==> config.mk <==
export PLATFORM = asap7
export DESIGN_NAME = fpu_ss_writeback
export DESIGN_NICKNAME = d
export VERILOG_FILES = /design/src/rtl/fpu_ss_pkg.sv /design/src/rtl/fpu_ss_writeback.sv
export SDC_FILE = /design/constraint.sdc
export NUM_CORES = 1
export LEC_CHECK = 0
export ABC_AREA = 1
export BUFFER_PORTS_ARGS = -buffer_cell BUFx2_ASAP7_75t_R
export CORE_MARGIN = 1.2
export CORE_UTILIZATION = 58
export CORNER = TC
export CTS_BUF_LIST = BUFx8_ASAP7_75t_R BUFx16f_ASAP7_75t_R
export CTS_CLUSTER_SIZE = 16
export DETAILED_ROUTE_END_ITERATION = 8
export GPL_ROUTABILITY_DRIVEN = 0
export PLACE_DENSITY_LB_ADDON = 0.1
export SYNTH_ARGS = -nofsm -noshare
export SYNTH_HDL_FRONTEND = slang
export SYNTH_SLANG_ARGS = --single-unit
==> constraint.sdc <==
# times in ps, capacitances in fF
create_clock -name clk_i -period 360 [get_ports clk_i]
set_input_delay 54 -clock clk_i [delete_from_list [all_inputs] [get_ports clk_i]]
set_output_delay 54 -clock clk_i [all_outputs]
set_load 1 [all_outputs]
==> src/rtl/fpu_ss_pkg.sv <==
// rtl/fpu_ss_pkg.sv - shared types for the FPU subsystem writeback path
package fpu_ss_pkg;

  parameter int X_ID_WIDTH = 4;

  // FPnew operation tag: destination address, FP-vs-integer destination, instruction id
  typedef struct packed {
    logic [4:0]            addr;
    logic                  rd_is_fp;
    logic [X_ID_WIDTH-1:0] id;
  } fpu_tag_t;

  // Load metadata: instruction id, FP destination register, regfile write enable
  typedef struct packed {
    logic [X_ID_WIDTH-1:0] id;
    logic [4:0]            rd;
    logic                  we;
  } mem_metadata_t;

  // cv-x-if result packet returned to the core
  typedef struct packed {
    logic [X_ID_WIDTH-1:0] id;
    logic [31:0]           data;
    logic [4:0]            rd;
    logic                  we;
    logic [2:0]            ecswe;
    logic [5:0]            ecsdata;
    logic                  exc;
    logic [5:0]            exccode;
  } x_result_t;

endpackage

==> src/rtl/fpu_ss_writeback.sv <==
// rtl/fpu_ss_writeback.sv - FPU subsystem writeback: regfile/fflags writes and in-order result FIFO
//
// Merges FPnew results and load results. Loads cannot be stalled, so they
// take the regfile port and block FPU acceptance in the same cycle.
// Ports:
//   clk_i, rst_i                      clock, synchronous active-high reset
//   fpu_res_*/fpu_tag_i/fpu_status_i  FPnew result handshake and payload
//   mem_res_valid_i/rdata/meta        load result (no ready)
//   fpr_we_o/waddr/wdata              registered FP regfile write port
//   fflags_we_o/fflags_o              registered fflags accumulate pulse
//   x_result_valid_o/ready_i/x_result_o  buffered in-order result stream
//   overflow_o                        sticky: a load result was dropped at a full FIFO
module fpu_ss_writeback
  import fpu_ss_pkg::*;
#(
  parameter int FIFO_DEPTH = 4,
  parameter int X_ID_WIDTH = fpu_ss_pkg::X_ID_WIDTH
) (
  input  logic          clk_i,
  input  logic          rst_i,
  input  logic          fpu_res_valid_i,
  output logic          fpu_res_ready_o,
  input  logic [31:0]   fpu_res_i,
  input  fpu_tag_t      fpu_tag_i,
  input  logic [4:0]    fpu_status_i,
  input  logic          mem_res_valid_i,
  input  logic [31:0]   mem_res_rdata_i,
  input  mem_metadata_t mem_meta_i,
  output logic          fpr_we_o,
  output logic [4:0]    fpr_waddr_o,
  output logic [31:0]   fpr_wdata_o,
  output logic          fflags_we_o,
  output logic [4:0]    fflags_o,
  output logic          x_result_valid_o,
  input  logic          x_result_ready_i,
  output x_result_t     x_result_o,
  output logic          overflow_o
);

  localparam int PW = $clog2(FIFO_DEPTH);
  localparam logic [PW:0] DEPTH_C = (PW+1)'(FIFO_DEPTH);

  x_result_t             fifo_mem [FIFO_DEPTH];
  logic [PW-1:0]         wr_ptr;
  logic [PW-1:0]         rd_ptr;
  logic [PW:0]           count;

  logic                  full;
  logic                  fpu_accept;
  logic                  pop;
  logic                  push;
  logic                  dropped;
  logic [X_ID_WIDTH-1:0] push_id;
  x_result_t             push_entry;

  assign full             = (count == DEPTH_C);
  // Ready looks only at the current occupancy; a same-cycle pop never opens it.
  assign fpu_res_ready_o  = !rst_i && !mem_res_valid_i && (count < DEPTH_C);
  assign fpu_accept       = fpu_res_valid_i && fpu_res_ready_o;
  assign x_result_valid_o = !rst_i && (count != '0);
  assign x_result_o       = fifo_mem[rd_ptr];
  assign pop              = x_result_valid_o && x_result_ready_i;
  // A full FIFO can only take a push if the head leaves in the same cycle.
  assign push             = (fpu_accept || mem_res_valid_i) && (!full || pop);
  // Only a load can arrive at a full FIFO (FPU ready is low then), so only loads drop.
  assign dropped          = mem_res_valid_i && full && !pop;
  assign push_id          = mem_res_valid_i ? mem_meta_i.id : fpu_tag_i.id;

  always_comb begin
    push_entry    = '0;
    push_entry.id = push_id;
    if (mem_res_valid_i) begin
      push_entry.rd = mem_meta_i.rd;
    end else begin
      push_entry.data = fpu_res_i;
      push_entry.rd   = fpu_tag_i.addr;
      // Integer-destination ops (fcvt/feq...) return their result to the core's regfile.
      push_entry.we   = !fpu_tag_i.rd_is_fp;
    end
  end

  always_ff @(posedge clk_i) begin
    if (rst_i) begin
      wr_ptr      <= '0;
      rd_ptr      <= '0;
      count       <= '0;
      fpr_we_o    <= 1'b0;
      fpr_waddr_o <= '0;
      fpr_wdata_o <= '0;
      fflags_we_o <= 1'b0;
      fflags_o    <= '0;
      overflow_o  <= 1'b0;
    end else begin
      // Loads own the regfile port; the FPU is never accepted in the same cycle.
      if (mem_res_valid_i) begin
        fpr_we_o    <= mem_meta_i.we;
        fpr_waddr_o <= mem_meta_i.rd;
        fpr_wdata_o <= mem_res_rdata_i;
      end else if (fpu_accept) begin
        fpr_we_o    <= fpu_tag_i.rd_is_fp;
        fpr_waddr_o <= fpu_tag_i.addr;
        fpr_wdata_o <= fpu_res_i;
      end else begin
        fpr_we_o    <= 1'b0;
      end

      fflags_we_o <= fpu_accept;
      fflags_o    <= fpu_accept ? fpu_status_i : 5'd0;
      overflow_o  <= overflow_o | dropped;

      if (push) begin
        fifo_mem[wr_ptr] <= push_entry;
        wr_ptr           <= wr_ptr + 1'b1;
      end
      if (pop) begin
        rd_ptr <= rd_ptr + 1'b1;
      end
      case ({push, pop})
        2'b10:   count <= count + 1'b1;
        2'b01:   count <= count - 1'b1;
        default: count <= count;
      endcase
    end
  end

endmodule

Word-level counts from Yosys, hierarchy flattened
Memory sizes are Yosys's and may differ from the RTL's. A register that Yosys moved wholly into a read port is not among the register bits.
Cells that the tools add are included.
Widths: inputs -> output; s select.

operators by class
  $add $sub $neg = 4
  magnitude comparators = 1
  equality and inequality tests = 3
  muxes and demuxes = 16
  bitwise logic cells = 2
  reductions and logical operators = 19

operator list
  kind                 count
  $mux 32              3
  $mux 5               3
  $logic_and 1x1->1    8
  $mux 1               6
  $pmux 3 s2           1
  $logic_not 1->1      5
  $add 2x1->2 const B  2
  $mux 2               2
  $mux 4               1
  $reduce_bool 2->1    2
  $add 3x1->3 const B  1
  $eq 3x3->1 const B   1
  $lt 3x3->1 const B   1
  $reduce_bool 3->1    1
  $sub 3x1->3 const B  1
  $eq 2x1->1 const B   1
  $eq 2x2->1 const B   1
  $logic_or 1x1->1     2
  $reduce_or 2->1      1
  $not 1->1            1
  $or 1x1->1           1

storage, ports and cells
  bits in registers = 52
  bits in writable memories = 168
  bits of input ports = 94
  output and inout bits = 105
  word-level logic and storage cells = 55
  memories = 1

memory list
  name      words  bits a word  read ports  clocked after memory_dff  write ports  RTL line                RTL
  fifo_mem  4      42           1           1                         1            fpu_ss_writeback.sv:43  x_result_t fifo_mem [FIFO_DEPTH];

Depth between registers and ports, before layout
Gate-level depths: netlist of the first run.

  depth after elaboration = 9
  gate-level depth with buffers = 12
  mapped depth without buffers = 9

Least setup slack after synthesis of the first run
No wires, ideal clock.

  path type = flip-flop to flip-flop
  start point = register count[0]
  end point = memory fifo_mem[0][38] (netlist bit)
  setup time = 20.3 ps
  arrival = 281.9 ps
  required time = 339.7 ps
  setup slack = 57.9 ps
  stages on the path, launching flop included = 11
  path buffers = 2
  period minus slack after synthesis = 302.1 ps
  cells stage by stage = DFFHQNx1 > NAND2x1 > AOI211x1 > NOR2x2 > NAND2x2 > INVx2 > AND3x2 > BUFx12f > BUFx12f > NAND2x2 > NAND2x2

on the way
  word-level cells in the longest chain between the ends = 8
  elaborated cells between the ends (all ways) = 14
  those cells by class = 1 x order compare; 1 x eq/ne; 3 x mux; 9 x reduce/logical

RTL lines
  what                                                    RTL line                                        RTL
  start: declaration                                      fpu_ss_writeback.sv:46                          logic [PW:0] count;
  start signal: assignment                                fpu_ss_writeback.sv:119                         2'b10: count <= count + 1'b1;
  start signal: assignment                                fpu_ss_writeback.sv:120                         2'b01: count <= count - 1'b1;
  start signal: assignment                                fpu_ss_writeback.sv:121                         default: count <= count;
  $lt 3x3->1 / $reduce_bool 3->1 (equally long branches)  fpu_ss_writeback.sv:58, fpu_ss_writeback.sv:60
  $logic_and 1x1->1 (on tied branches)                    fpu_ss_writeback.sv:58, fpu_ss_writeback.sv:60
  $logic_and 1x1->1 (on tied branches)                    fpu_ss_writeback.sv:59, fpu_ss_writeback.sv:62
  $logic_or 1x1->1                                        fpu_ss_writeback.sv:64                          assign push = (fpu_accept || mem_res_valid_i) && (!full || pop);
  $logic_and 1x1->1 (*)                                   fpu_ss_writeback.sv:64
  $mux 1 (*)                                              fpu_ss_writeback.sv:111                         if (push) begin
  $mux 1 (*)                                              fpu_ss_writeback.sv:83                          if (rst_i) begin
  $mux 1 (not written as such) (*)                        fpu_ss_writeback.sv:112                         fifo_mem[wr_ptr] <= push_entry;
  end: declaration                                        fpu_ss_writeback.sv:43

Every way passes the cells marked *; elsewhere a longest branch is shown, timed or not.

==> metrics.yaml, run 1 <==
clock_network:
  cts.path.max_buffers: 3
  cts_tree: "built"
  clk_pin_slew_ps: 15
  cts_buffers: 27
  clk_latency_ps: 82
  cts_sinks: 222
  htree_levels: 1
  cts-root-buf: "BUFx8"
critical_path:
  critPathKind: "reg2out"
  start_kind: "flip-flop"
  cp-end-kind: "output pin"
  arrival_ps: 299
  critPathRequiredTime_ps: 306
  worstPathMaxFanout: 84
sta:
  rsz0062_at_grt: "true"
  slew_headroom_pct: 61.23
  fmax_mhz: 2830
  slew_viol_final: 0
  period_share_pct: 98.17
  setup_viol: 0
  max_slew.worst_pin.slew_ps: 124.0
  fin_tns_setup_ps: 0
  hold_viol: 0
  fin_crit_ps: 353.4
  finalClockSkew_ps: 5.761
layout:
  seq_area_um2: 64.75
  final_util_pct: 65.37
  drive_gt1_share_pct: 34.21
  num_antenna_cells: 0
  syn2layout_area_growth_pct: 9.822
  fin_area_um2: 180.8
  fillers: 1586
  final_cells: 1607
  finalNetCount: 1565
  multi_input_area_um2: 81.87
grt:
  grt-ovfl-total: 0
  grt_pass1_wl_um: 5305
  grt_pass1_vias: 10479
  track_usage_pct: 10.97
  grt_max_degree: 85
routing:
  wire_per_inst_um: 2.124
  drtIter0Drc: 227
  routed-wl-m3_um: 1594
  drtPass1Iterations: 4
  wl_um: 3413
  wl_m4_um: 364
  wl_m2_um: 1310
  top_layer_used: "M6"
  antenna_left: 0
  num_vias: 11085
  via_per_inst: 6.898
  drc: 0
logic_synthesis:
  synthTopCellsByCount: "222 x DFFHQNx1, 221 x NAND2x1, 220 x AO21x1, 143 x INVx1, 89 x NOR2x1"
  ys.flop_type: "DFFHQNx1"
  synth_seq_area_share_pct: 39.32
  ys_types: 29
  yosys_warnings: 1
  yosys.area.top_type_share_pct: 39.32
  ys_top_cells_by_area: "DFFHQNx1 39%, NAND2x1 12%, AO21x1 12%"
  syn-instance-count: 1320
  synth-async-reset-ratio_pct: 0
  syn_area_um2: 164.6
  synth_area_leader_cell: "DFFHQNx1"
  synth_seq_cells: 222
  yosysMostFrequentCell: "DFFHQNx1"
  synth.avg_cell_area_um2: 0.1247
min_path:
  hold_class: "in2reg"
floorplanning:
  fp-row-count: 61
  coreArea_um2: 276.6
  die_w_um: 19.25
  pin_count: 199
  fp.dieH_um: 19.25
  initial_core_util_pct: 59.52
  fp.dieArea_um2: 370.5
power:
  ir_drop_v: 0.005236
  finalPower_w: 0.002654
  cellLeakagePower_nw: 157.8
  powerDensity_nw_per_um2: 14680
outcome:
  outcome: "finished clean"
place:
  dpl.cell_count: 1558
  dpl-instance-area_um2: 173.7
  port_buffers: 182
  dp_hpwl_um: 2161
flow_run:
  cap_violations: 0
[routing by layer]
metal  track usage, %  vias to the layer above
M1                  -                     4439
M2              25.55                     5862
M3              21.92                      634
M4              3.512                      148
M5              2.579                        2
M6                  0                        0
M7                  0                        -
[state kept, by name (all words and copies together), names as in the netlist, named ones only]
signal / count
wr_ptr: 2
fflags_we_o: 1
overflow_o: 1
count: 3
rd_ptr: 2
fflags_o: 5
fifo_mem: 168
fpr_wdata_o: 32
fpr_we_o: 1
fpr_waddr_o: 5
[stage by stage]
stage	hold WS, ps	worst slack [ps]
final	6.012	6.598
after global routing	2.068	-4.777
after CTS	3.399	2.850
after detailed placement	67.58	28.13
after global placement	67.39	33.31
after floorplan	49.69	57.88
[repair_timing]
item                                   4_1_cts  5_1_grt
hold buffers                                 6        0
gates resized for setup                      5        6
pin swaps                                    0        3
endpoints found under the hold margin        7        0
cloned                                       0        0
setup endpoints to repair                   42       38
setup buffers                                0        0
[worst max-delay path, stage by stage (launching register included)]
cell,delay (ps)
DFFHQNx2,65
BUFx10,49
AO21x1,34
AO21x1,25
NAND2x1,14
BUFx2,19
[power breakdown]
part / switching [W] / internal, W
Sequential: 0.000131 / 0.00112
Combinational: 0.000390 / 0.000439
Clock: 0.000255 / 0.000323
[logic make-up (layout without fill, tap and decap cells)]
family / Yosys count / after routing / share of synthesized area [%]
DFF: 222 / 222 / 39.32
other: 1 / 16 / 0.02657
and+or+nand+nor: 493 / 493 / 29.40
xor gates and xnor gates: 3 / 3 / 0.2922
buffers and inverters: 254 / 404 / 10.93
AOI/OAI and AO/OA: 347 / 347 / 20.03
[final timing paths]
check / start / to / slack [ps] / cells past startpoint
worst max register to register: count[0]$_SDFFE_PP0P_ / fifo_mem[0][31]$_DFFE_PP_ / 22 / 9
worst min-delay path: fpu_status_i[4] / fflags_o[4]$_SDFF_PP0_ / 6 / 3
worst min register to register: overflow_o$_SDFF_PP0_ / overflow_o$_SDFF_PP0_ / 68 / 2
worst max-delay path: flip-flop / x_result_o[54] / 7 / 5
[final cells by class]
| cell class | count | share of cell area [%] |
|---|---|---|
| multi-input combinational | 843 | 45.28 |
| sequential | 222 | 35.81 |
| tie | 16 | 0.3871 |
| tap | 122 | 1.968 |
| inverter | 146 | 3.613 |
| timing repair buffer | 215 | 9.402 |
| clock buffer | 34 | 3.290 |
| clock inverter | 9 | 0.2500 |
[cells in the final DEF (no fill, tap or decap), types with 33 or more instances in the layout]
master / count
OA21x2: 46
NAND2x1: 221
INVx1: 146
AO21x2: 36
NAND2x2: 81
BUFx8: 34
AND2x2: 76
BUFx2: 188
AO21x1: 220
NOR2x1: 89
DFFHQNx1: 221
AO32x1: 33
Power figures use the tool's default switching activity.
==> run 2, diff against run 1 <==
--- a/config.mk
+++ b/config.mk
@@ -7,8 +7,10 @@
 export LEC_CHECK = 0
 export ABC_AREA = 1
 export BUFFER_PORTS_ARGS = -buffer_cell BUFx2_ASAP7_75t_R
+export CELL_PAD_IN_SITES_DETAIL_PLACEMENT = 1
+export CELL_PAD_IN_SITES_GLOBAL_PLACEMENT = 1
 export CORE_MARGIN = 1.2
-export CORE_UTILIZATION = 58
+export CORE_UTILIZATION = 45
 export CORNER = TC
 export CTS_BUF_LIST = BUFx8_ASAP7_75t_R BUFx16f_ASAP7_75t_R
 export CTS_CLUSTER_SIZE = 16
==> run 2 against run 1 <==
Critical path depth stayed put. Power rose by 3.2%. Register-to-register slack better by 4 ps. Die area rose by 25%. Clock-buffer cell count is 5 higher. Cell count grew 2.4%. Final area is 2.0% higher. Via count increased by 1.4%. Clock power up 11%. Setup slack better by 1.9 ps. Non-clock buffer count is 11 higher. Largest cell class unchanged. Highest routed layer is now M5.
==> metrics.yaml, run 2 (synthesized netlist as in run 1, its figures left out) <==
critical_path:
  r2r_slack_ps: 25  # +4 ps
  cp-end-kind: "output pin"
  start_kind: "flip-flop"
  reg2reg_to: "fifo_mem[0][17]$_DFFE_PP_"
  critPathRequiredTime_ps: 306  # about the same
  r2r_cells: 9  # unchanged
  worstPathMaxFanout: 42  # -50%
  arrival_ps: 298  # -2 ps
  r2r-start: "count[0]$_SDFFE_PP0P_"
  critPathKind: "reg2out"
  cp-endpoint: "x_result_o[24]"
place:
  dpl.cell_count: 1577  # +1.2%
  dp_hpwl_um: 2455  # +14%
  port_buffers: 182  # unchanged
routing:
  num_vias: 11244  # +1.4%
  antenna_left: 0  # unchanged
  wl_um: 3892  # +14%
  wire_per_inst_um: 2.366  # +11%
  drtPass1Iterations: 4  # unchanged
  drtIter0Drc: 182  # -20%
  drc: 0  # unchanged
  via_per_inst: 6.835  # -0.91%
sta:
  fmax_mhz: 2845  # +0.54%
  fin_tns_setup_ps: 0  # unchanged
  rsz0062_at_grt: "true"
  finalClockSkew_ps: 4.754  # -1.007 ps
  max_slew.worst_pin.slew_ps: 121.5  # -2.547 ps
  slew_headroom_pct: 62.03  # +0.80 points
  hold_viol: 0  # unchanged
  period_share_pct: 97.64  # -0.53 points
  fin_hold_ws_ps: 4.681  # -1.330 ps
  slew_viol_final: 0  # unchanged
  fin_crit_ps: 351.5  # -1.897 ps
  setup_viol: 0  # unchanged
power:
  combPwrFrac_pct: 31.1  # about the same
  p_seq_share_pct: 45.6  # -1.4 points
  sw_frac_of_total_pct: 29.30  # +0.052 points
  power.share.clock_pct: 23.3  # +1.5 points
  cellLeakagePower_nw: 163.7  # +3.8%
  powerDensity_nw_per_um2: 14860  # +1.2%
  internal_power_w: 0.001937  # +3.1%
  switchingPower_w: 0.0008027  # +3.4%
  ir_drop_v: 0.003780  # -28%
grt:
  grt_max_degree: 49  # -42%
  grt_pass1_wl_um: 5917  # +12%
  grt-ovfl-total: 0  # unchanged
  track_usage_pct: 9.946  # -1.0 points
  busiest_layer: "M2"
  grt_use_m4_pct: 3.059  # -0.45 points
  grt_pass1_vias: 11140  # +6.3%
  grt_use_m3_pct: 19.58  # -2.3 points
  grt.m2_usage_pct: 23.73  # -1.8 points
clock_network:
  clk_pin_slew_ps: 16  # about the same
  cts_tree: "built"
  cts-root-buf: "BUFx8"
  cts_buffers: 28  # +3.7%
  clk_latency_ps: 83  # about the same
  cts.path.max_buffers: 3  # unchanged
  htree_levels: 1  # unchanged
  cts_sinks: 222  # unchanged
layout:
  final_cells: 1645  # +2.4%
  reg_top3: "fifo_mem x168, fpr_wdata_o x32"
  drive_gt1_share_pct: 35.02  # +0.81 points
  final_cell_mix: "221 x NAND2x1, 220 x AO21x1, 220 x DFFHQNx1"
  top_register: "fifo_mem"
  num_antenna_cells: 0  # unchanged
  fillers: 2549  # +61%
  finalNetCount: 1578  # +0.83%
  largest_register_ffs: 168  # unchanged
  final_util_pct: 51.18  # -14 points
  syn2layout_area_growth_pct: 11.99
  final_common_cell: "NAND2x1"
floorplanning:
  initial_core_util_pct: 45.70  # -14 points
  fp.dieH_um: 21.53  # +12%
  coreArea_um2: 360.3  # +30%
  die_w_um: 21.53  # +12%
  fp.dieArea_um2: 463.4  # +25%
  pin_count: 199  # unchanged
  fp-row-count: 70  # +15%
outcome:
  outcome: "finished clean"
flow_run:
  cap_violations: 0  # unchanged
min_path:
  hold_class: "in2reg"
## run 2: layout make-up
class                      count  area (um^2)  area share [%]
tie                           16       0.6998          0.3796
sequential                   222        64.76           35.13
timing repair inverter         1      0.08748         0.04745
clock inverter                12       0.5832          0.3163
clock buffer                  39        6.823           3.701
tap                          140        4.082           2.214
inverter                     146        6.605           3.582
timing repair buffer         226        18.87           10.23
multi-input combinational    843        81.87           44.40
## run 2: worst max-delay path, stage by stage, from the launching register on
cell and delay [ps]:
DFFHQNx2 81, BUFx16f 40, AO21x1 26, AO21x1 23, NAND2x1 18, BUFx3 22
## run 2: worst min path at each step
| stage | startpoint | end | depth (start not counted) |
|---|---|---|---|
| after floorplan | rst_i | wr_ptr[1]$_SDFFE_PP0P_ | 1 |
| after global placement | rd_ptr[1]$_SDFFE_PP0P_ | flip-flop | 2 |
| final | fpu_status_i[4] | fflags_o[4]$_SDFF_PP0_ | 3 |
| after global routing | fpu_status_i[0] | fflags_o[0]$_SDFF_PP0_ | 3 |
| after CTS | fpu_status_i[3] | fflags_o[3]$_SDFF_PP0_ | 3 |
| after detailed placement | rd_ptr[1]$_SDFFE_PP0P_ | flip-flop | 2 |
## run 2: metrics by stage
| step | power [W] | area [um^2] | setup slack [ps] |
|---|---|---|---|
| 6_report | 0.002739 | 184.4 | 8.495 |
| 5_1_grt | 0.002835 | 184.4 | -3.135 |
| 4_1_cts | 0.002751 | 183.5 | -1.317 |
| 3_5_place_dp | 0.002111 | 174.6 | 24.37 |
| 3_3_place_gp | 0.002103 | 174.6 | 30.47 |
| 2_1_floorplan | 0.001969 | 165.3 | 57.88 |
## run 2: repair_timing
action / CTS / global route
pin swaps: 0 / 4
gates cloned: 2 / 1
hold buffers: 7 / 1
endpoints found under the hold margin: 7 / 1
setup buffers: 3 / 3
endpoints found under the setup margin: 42 / 35
gates resized for setup: 13 / 13
## run 2: per-layer routing
layer | vias up | wire length (um)
M1 | 4472 | -
M2 | 6080 | 1639
M3 | 546 | 1786
M4 | 146 | 327
M5 | 0 | 138
M6 | 0 | 0
M7 | - | 0
## run 2: power groups by stage
stage	Combinational (W)	Clock (W)	Sequential, W
2_1_floorplan	0.000711	0	0.00126
3_3_place_gp	0.000833	0	0.00127
3_5_place_dp	0.000839	0	0.00127
4_1_cts	0.000855	0.000647	0.00125
5_1_grt	0.000901	0.000673	0.00126
6_report	0.000852	0.000639	0.00125
